<file path="src/rtl/secuenciador_programa_if.sv">
// secuenciador_programa_if: sequencer bus bundling program-memory fetch, jump-block and datapath signals
interface secuenciador_programa_if #(parameter int ADDR_W = 11);
  logic              mem_req;
  logic [ADDR_W-1:0] mem_addr;
  logic [15:0]       mem_data;
  logic              mem_ready;
  logic [15:0]       ir;
  logic              pre_load;
  logic              exec_en;
  logic              dp_busy;
  logic              run;
  logic              halted;
  logic [ADDR_W-1:0] pc;
  logic [15:0]       retired;
  modport master (
    output mem_req, mem_addr, ir, exec_en, halted, pc, retired,
    input  mem_data, mem_ready, pre_load, dp_busy, run
  );
  modport slave (
    input  mem_req, mem_addr, ir, exec_en, halted, pc, retired,
    output mem_data, mem_ready, pre_load, dp_busy, run
  );
endinterface

</file>
<file path="src/rtl/secuenciador_programa.sv">
// secuenciador_programa: owns PC and IR, fetches over a req/ready handshake,
// redirects on jump decisions, strobes the datapath and halts on HALT.
module secuenciador_programa #(
  parameter int                ADDR_W       = 11,
  parameter logic [ADDR_W-1:0] RESET_VECTOR = '0
) (
  input logic                     clk,
  input logic                     rst_n,
  secuenciador_programa_if.master bus
);
  typedef enum logic [2:0] {S_WAIT, S_FETCH, S_DECODE, S_EXEC, S_HALT} state_t;
  state_t            r_state;
  logic              r_armed;
  logic              r_mem_req;
  logic              r_exec_en;
  logic              r_halted;
  logic [ADDR_W-1:0] r_pc;
  logic [15:0]       r_ir;
  logic [15:0]       r_retired;
  logic              w_halt_op;
  assign w_halt_op = r_ir[15:14] == 2'b11 && !r_ir[13];
  // WAIT spans one full clock after the asynchronous release, so the first
  // fetch request appears on the second rising edge.
  always_ff @(posedge clk or negedge rst_n) begin
    if (!rst_n) begin
      r_state   <= S_WAIT;
      r_armed   <= 1'b0;
      r_mem_req <= 1'b0;
      r_exec_en <= 1'b0;
      r_halted  <= 1'b0;
      r_pc      <= RESET_VECTOR;
      r_ir      <= 16'h0000;
      r_retired <= 16'h0000;
    end else begin
      case (r_state)
        S_WAIT: begin
          r_armed <= 1'b1;
          if (r_armed) begin
            r_state   <= S_FETCH;
            r_mem_req <= 1'b1;
          end
        end
        S_FETCH: if (bus.mem_ready) begin
          r_ir      <= bus.mem_data;
          r_pc      <= r_pc + ADDR_W'(1);
          r_state   <= S_DECODE;
          r_mem_req <= 1'b0;
        end
        S_DECODE: if (w_halt_op) begin
          r_state   <= S_HALT;
          r_halted  <= 1'b1;
          r_retired <= r_retired + 16'd1;
        end else begin
          r_state   <= S_EXEC;
          r_exec_en <= !r_ir[13];
        end
        S_EXEC: begin
          r_exec_en <= 1'b0;
          if (r_ir[13] || !bus.dp_busy) begin
            if (r_ir[13] && bus.pre_load) r_pc <= r_ir[ADDR_W-1:0];
            r_retired <= r_retired + 16'd1;
            r_state   <= S_FETCH;
            r_mem_req <= 1'b1;
          end
        end
        S_HALT: if (bus.run) begin
          r_state   <= S_FETCH;
          r_halted  <= 1'b0;
          r_mem_req <= 1'b1;
        end
        default: r_state <= S_WAIT;
      endcase
    end
  end
  assign bus.mem_req  = r_mem_req;
  assign bus.mem_addr = r_pc;
  assign bus.ir       = r_ir;
  assign bus.exec_en  = r_exec_en;
  assign bus.halted   = r_halted;
  assign bus.pc       = r_pc;
  assign bus.retired  = r_retired;
endmodule

</file>
<file path="src/flat_wrapper.sv">
// flat-port wrapper written by rule: the top's interface ports become plain ports
module secuenciador_programa_flat 
#(
  parameter int                ADDR_W       = 11,
  parameter logic [ADDR_W-1:0] RESET_VECTOR = '0
)
  (clk, rst_n, bus_mem_req, bus_mem_addr, bus_ir, bus_exec_en, bus_halted, bus_pc, bus_retired, bus_mem_data, bus_mem_ready, bus_pre_load, bus_dp_busy, bus_run);
  secuenciador_programa_if #(.ADDR_W(ADDR_W)) bus_i ();
  input logic clk;
  input logic rst_n;
  output wire logic [$bits(bus_i.mem_req)-1:0] bus_mem_req;
  output wire logic [$bits(bus_i.mem_addr)-1:0] bus_mem_addr;
  output wire logic [$bits(bus_i.ir)-1:0] bus_ir;
  output wire logic [$bits(bus_i.exec_en)-1:0] bus_exec_en;
  output wire logic [$bits(bus_i.halted)-1:0] bus_halted;
  output wire logic [$bits(bus_i.pc)-1:0] bus_pc;
  output wire logic [$bits(bus_i.retired)-1:0] bus_retired;
  input wire logic [$bits(bus_i.mem_data)-1:0] bus_mem_data;
  input wire logic [$bits(bus_i.mem_ready)-1:0] bus_mem_ready;
  input wire logic [$bits(bus_i.pre_load)-1:0] bus_pre_load;
  input wire logic [$bits(bus_i.dp_busy)-1:0] bus_dp_busy;
  input wire logic [$bits(bus_i.run)-1:0] bus_run;
  assign bus_mem_req = bus_i.mem_req;
  assign bus_mem_addr = bus_i.mem_addr;
  assign bus_ir = bus_i.ir;
  assign bus_exec_en = bus_i.exec_en;
  assign bus_halted = bus_i.halted;
  assign bus_pc = bus_i.pc;
  assign bus_retired = bus_i.retired;
  assign bus_i.mem_data = bus_mem_data;
  assign bus_i.mem_ready = bus_mem_ready;
  assign bus_i.pre_load = bus_pre_load;
  assign bus_i.dp_busy = bus_dp_busy;
  assign bus_i.run = bus_run;
  secuenciador_programa #(.ADDR_W(ADDR_W), .RESET_VECTOR(RESET_VECTOR)) u_core (.clk(clk), .rst_n(rst_n), .bus(bus_i));
endmodule
</file>
<file path="config.mk">
export PLATFORM = ihp-sg13g2
export DESIGN_NAME = secuenciador_programa_flat
export DESIGN_NICKNAME = d
export VERILOG_FILES = /design/src/rtl/secuenciador_programa_if.sv /design/src/rtl/secuenciador_programa.sv /design/src/flat_wrapper.sv
export SDC_FILE = /design/constraint.sdc
export NUM_CORES = 1
export LEC_CHECK = 0
export ABC_CLOCK_PERIOD_IN_PS = 2300
export BUFFER_PORTS_ARGS = -buffer_cell sg13g2_buf_1
export CAP_MARGIN = 20
export CORE_ASPECT_RATIO = 1.2
export CORE_MARGIN = 35
export CORE_UTILIZATION = 45
export DETAILED_ROUTE_END_ITERATION = 8
export PLACE_DENSITY = 0.77
export SLEW_MARGIN = 40
export SYNTH_ARGS = -nofsm -noshare
export SYNTH_HDL_FRONTEND = slang
export SYNTH_SLANG_ARGS = --single-unit
</file>
<file path="constraint.sdc">
create_clock -name clk -period 2.3 [get_ports clk]
set_input_delay 0.23 -clock clk [delete_from_list [all_inputs] [get_ports clk]]
set_output_delay 0.23 -clock clk [all_outputs]
set_load 0.02 [all_outputs]
</file>
==> flow_summary.ini, run 1 <==
[drt]
metal3_length_mm = 4.22
viasPerCell = 5.75
first_pass_iters = 4
wl_mm = 9.44
metal2_length_mm = 5.12
wl_per_cell_um = 28.7
ant_nets = 0
vias = 1893
metal4WireLength_um = 95
drt_iter0_drc = 122
drc_errors = 0

[die]
rows = 27
fp.dieW_um = 160
ios = 79
initial_core_util_pct = 47.9
die_y_um = 178
core-area_um2 = 9210
dieArea_um2 = 28600
tap_cells = 0

[cells_and_area]
finish.utilization_pct = 54.9
final_area_um2 = 5050
final_cell_mix = buf_1, dfrbpq_1, o21ai_1
nets = 347
area_growth_syn_to_layout_pct = 14.5
final_common_cell = buf_1
drive_above_1_share_pct = 4.26
diodes = 0
nFillCells = 544

[power]
power_density_nw_per_um2 = 629
leakagePower_uw = 0.275
vdd_drop_max_mv = 5.69

[global_routing]
antenna_found_initial = 0
use_metal2_pct = 11.5
grt_pass1_wl_mm = 14.0
grt_use_total_pct = 4.54
grt_max_degree = 9
overflow = 0
grt_pass1_vias = 1971
busiest_layer = Metal2
grtUsagemetal3_pct = 7.16
grtUsagemetal4_pct = 0

[setup_path]
timing.rr.end = u_core.bus.mem_addr[6]
reg2reg_from = u_core.r_state[1]
regToRegSetupSlack_ns = 0.90
cp_num_cells = 7
cpPeakStageDelay_ns = 0.23
criticalPathCategory = flip-flop to flip-flop
crit_path_end_kind = flip-flop
cp.arrival_ns = 1.50
crit_family = buffers and inverters
cp_cell_sequence = buf_1 > nand3_1 > a21oi_2 > buf_1 > buf_1 > a21oi_1 > a21oi_1
crit_fanout = 8
cp-start-kind = flip-flop
crit_required_ns = 2.40
cp_common_cell = buf_1
r2r_cells = 7
crit_slowest_cell = dfrbpq_1
critPathBufInv = 3

[min_path]
min_from = bus_mem_data[0]
min_path_type = input pin to flip-flop
holdPathStages = 3
holdPathEnd = u_core.bus.ir[0]

[clock_tree]
clock_latency_ns = 0.23
clock_sinks = 50
cts_tree = done
clk_pin_slew_ns = 0.05
ctsResizeCount = 0
cts_buffer_depth = 2
cts_root_buffer = buf_4
h-tree-depth = 3
cts_buffers = 9
cts_hold_buf = 0
cts_setup_buffers = 0

[sta]
finalCriticalPeriod_ns = 1.40
worst_pin_slew_ns = 0.313
hold_viol_final = 0
drv_fanout = 0
slew_viol_final = 0
skew_ns = 0.00623
rsz0062_at_grt = false
fin_tns_setup_ns = 0
setup_viol = 0
max_freq_mhz = 714
period_share_pct = 60.9
max_slew_margin_pct = 87.5

[logic_synthesis]
synth_top_cell_by_area = dfrbpq_1
yosys.area.top_type_share_pct = 55.5
synthCells = 240
synth.area.top_cells = dfrbpq_1, mux2_1, o21ai_1
yosysSeqAreaShare_pct = 55.5
yosys_warnings = 1
synth_seq_cells = 50
syn_area_um2 = 4410
syn_avg_cell_area_um2 = 18.4
syn-num-nets = 262
synthDistinctLibCells = 28

[place]
hpwlAfterDp_mm = 7.92
placed_area_um2 = 4890
gp_congestion = 0.525
numPortBuffers = 78

[status]
status = complete, no violations

[job]
maxCapViolations = 0
-- worst max-delay path by stage --
stage	start	to	slack (ns)
5_1_grt	u_core.r_state[1]	u_core.bus.mem_addr[6]	0.80
2_1_floorplan	u_core.bus.mem_addr[2]	u_core.bus.mem_addr[10]	1.23
3_5_place_dp	u_core.r_state[1]	u_core.bus.mem_addr[6]	0.94
6_report	u_core.r_state[1]	u_core.bus.mem_addr[6]	0.90
4_1_cts	u_core.r_state[1]	u_core.bus.mem_addr[6]	0.92
3_3_place_gp	u_core.r_state[2]	u_core.bus.mem_addr[5]	1.00
-- Yosys cell counts (all sizes together) --
cell type	count
a21o	5
a21oi	16
a221oi	1
a22oi	6
and2	4
and4	1
buf	21
dfrbpq	50
inv	9
mux2	16
nand2	17
nand2b	6
nand3	11
nand4	10
nor2	16
nor2b	4
nor3	8
o21ai	22
or2	1
xnor2	10
xor2	6
-- worst register-to-register path, stage by stage, from the launching register on --
cell and delay, ns:
dfrbpq_1 0.23, buf_1 0.18, nand3_1 0.13, a21oi_2 0.18, buf_1 0.19, buf_1 0.18, a21oi_1 0.09, a21oi_1 0.08
-- area by class of cell --
cell class | count | area (um2) | share of cell area (%)
repair buffers | 95 | 689 | 13.6
multi-input cells | 160 | 1700 | 33.7
flip-flops and latches | 50 | 2450 | 48.5
clock buffers | 9 | 131 | 2.59
clock inverters | 6 | 32.7 | 0.646
inverters | 9 | 49.0 | 0.969
-- where the power goes --
group          internal [uW]  switching (uW)
registers               1590             201
logic                    405             650
clock network            152             185
-- state kept, by name, indices dropped and copies added (netlist names) --
| register | cells |
|---|---|
| u_core.bus.exec_en | 1 |
| u_core.bus.halted | 1 |
| u_core.bus.ir | 16 |
| u_core.bus.mem_addr | 11 |
| u_core.bus.mem_req | 1 |
| u_core.bus.retired | 16 |
| u_core.r_armed | 1 |
| u_core.r_state | 3 |
-- cell families after synthesis --
logic type / Yosys count / synth area share, %
AOI/OAI and AO/OA: 50 / 11.2
xor gates and xnor gates: 16 / 5.26
DFF: 50 / 55.5
and+or+nand+nor: 78 / 15.5
buffers and inverters: 30 / 5.92
muxes: 16 / 6.58
-- through the flow --
stage	hold WS [ns]	cells	power [uW]	setup WS, ns
2_1_floorplan	0.265	240	2540	1.23
3_3_place_gp	0.265	314	2870	1.00
3_5_place_dp	0.275	314	2890	0.939
4_1_cts	0.161	329	3220	0.918
5_1_grt	0.156	329	3370	0.798
6_report	0.169	329	3180	0.900
-- metal layers --
| metal | up-vias | share of wire [%] |
|---|---|---|
| Metal3 | 24 | 45 |
| Metal1 | 1033 | - |
| Metal5 | - | 0 |
| Metal4 | 0 | 1.0 |
| Metal2 | 836 | 54 |
(Power assumes the default switching activity.)
==> run 2: changes to the inputs <==
--- a/config.mk
+++ b/config.mk
@@ -5,7 +5,7 @@
 export SDC_FILE = /design/constraint.sdc
 export NUM_CORES = 1
 export LEC_CHECK = 0
-export ABC_CLOCK_PERIOD_IN_PS = 2300
+export ABC_CLOCK_PERIOD_IN_PS = 1400
 export BUFFER_PORTS_ARGS = -buffer_cell sg13g2_buf_1
 export CAP_MARGIN = 20
 export CORE_ASPECT_RATIO = 1.2
==> constraint.sdc (replaced) <==
create_clock -name clk -period 1.4 [get_ports clk]
set_input_delay 0.14 -clock clk [delete_from_list [all_inputs] [get_ports clk]]
set_output_delay 0.14 -clock clk [all_outputs]
set_load 0.02 [all_outputs]
==> run 2 against run 1 <==
Combinational power is 71% higher. Fmax rose by 9.9%. Worst hold slack got worse by 0.087 ns. Flip-flop and latch count is the same. Largest power group unchanged. First-iteration DRC count rose by 20%. Count of clock-buffer cells in the layout did not move. Critical endpoint is now u_core.bus.mem_addr[0]. Sequential share of layout area decreased by 0.43 points. Non-clock buffer count grew 2. Critical path type unchanged.
==> flow_summary.ini, run 2 (synthesis gave the netlist of run 1 again) <==
[status]
status = complete, no violations

[cells_and_area]
nets = 349
final_cell_mix = buf_1, dfrbpq_1, o21ai_1
final_area_um2 = 5100
seq_area_um2 = 2450
multiInputGateArea_um2 = 1700
nFillCells = 500
area_growth_syn_to_layout_pct = 15.5
drive_above_1_share_pct = 6.04
diodes = 0
final_common_cell = buf_1

[setup_path]
cp.arrival_ns = 1.38
cp-start-kind = flip-flop
cpPeakStageDelay_ns = 0.25
regToRegSetupSlack_ns = 0.13
crit_family = simple AND/OR/NAND/NOR gates
crit_path_end_kind = flip-flop
criticalPathCategory = flip-flop to flip-flop
cp_cell_sequence = nor2b_1 > nand2_1 > buf_4 > buf_1 > o21ai_1 > nand2_1 > o21ai_1
critPathBufInv = 2
crit_required_ns = 1.51
crit_slowest_cell = dfrbpq_1
crit_fanout = 8

[drt]
drt_iter0_drc = 147
ant_nets = 0
drc_errors = 0
wl_per_cell_um = 29.4
first_pass_iters = 4
viasPerCell = 5.94
wl_mm = 9.75
vias = 1967

[clock_tree]
cts_root_buffer = buf_4
cts_tree = done
cts_setup_buffers = 0
clk_pin_slew_ns = 0.05
ctsResizeCount = 0
clock_sinks = 50
h-tree-depth = 3
cts_hold_buf = 0
cts_buffer_depth = 2
cts_buffers = 9
clock_latency_ns = 0.23

[die]
ios = 79
initial_core_util_pct = 47.9
rows = 27
tap_cells = 0
die_y_um = 178
core-area_um2 = 9210
dieArea_um2 = 28600
fp.dieW_um = 160

[power]
p_sw_uw = 1730
pwr-share-clk_pct = 10.5
seqPwrFrac_pct = 55.6
power_density_nw_per_um2 = 1040
p_sw_share_pct = 32.7
p_int_uw = 3570
p_comb_share_pct = 33.9
leakagePower_uw = 0.284
vdd_drop_max_mv = 8.78

[place]
gp_congestion = 0.533
hpwlAfterDp_mm = 8.11
numPortBuffers = 78
placed_area_um2 = 4940

[sta]
slew_viol_final = 0
hold_viol_final = 0
finalCriticalPeriod_ns = 1.27
max_slew_margin_pct = 88.9
setup_viol = 0
fin_tns_setup_ns = 0
max_freq_mhz = 785
worst_pin_slew_ns = 0.278
rsz0062_at_grt = false
period_share_pct = 91.0
skew_ns = 0.00521
drv_fanout = 0

[min_path]
min_path_type = input pin to flip-flop

[global_routing]
grt_pass1_vias = 1982
grt_pass1_wl_mm = 14.3
antenna_found_initial = 0
grt_max_degree = 9
grt_use_total_pct = 4.60
overflow = 0

[job]
maxCapViolations = 0
[run 2: routing by layer]
metal	global-route usage [%]	routed length, um	vias to the layer above
Metal1	-	-	1046
Metal3	6.80	4250	39
Metal4	0	151	0
Metal2	12.3	5340	882
Metal5	0	0	-
[run 2: worst reg2reg max path, delay by kind of cell, from the launching register on]
family                 cells  stage delay (ns)
AND/OR/NAND/NOR            3             0.47
buffers and inverters      2             0.28
flip-flops                 1             0.25
AO/OA/AOI/OAI              2             0.16
[run 2: area by class of cell]
class                   instances  area share [%]
clock buffers                   9            2.56
inverters                       9           0.961
clock inverters                 6           0.641
flip-flops and latches         50            48.0
multi-input cells             160            33.4
repair buffers                 97            14.4
[run 2: through the flow]
step	hold slack (ns)	util (%)	setup slack [ns]	instances	power [uW]
after floorplan	0.236	-	0.329	240	4180
after global placement	0.264	53.5	0.225	315	4760
after detailed placement	0.272	53.6	0.167	316	4820
after CTS	0.0742	55.4	0.148	331	5370
after global routing	0.0596	55.4	0.0286	331	5600
final	0.0821	55.4	0.126	331	5300
[run 2: final timing paths]
check                                       startpoint                endpoint  cells past startpoint
worst min-delay path                   bus_mem_data[0]        u_core.bus.ir[0]                      3
max in group asynchronous                        rst_n  u_core.bus.retired[12]                      3
worst max-delay path                 u_core.r_state[0]  u_core.bus.mem_addr[0]                      7
min in group asynchronous                        rst_n       u_core.r_state[0]                      1
worst min register to register  u_core.bus.retired[15]  u_core.bus.retired[15]                      1
worst max register to register       u_core.r_state[0]  u_core.bus.mem_addr[0]                      7
[run 2: power groups by stage]
stage,logic (uW),registers [uW],clock network (uW)
global placement,1790,2960,0
detailed placement,1840,2980,0
CTS,1850,2960,570
finish,1800,2950,555
floorplan,1030,3150,0
global route,1970,3010,619
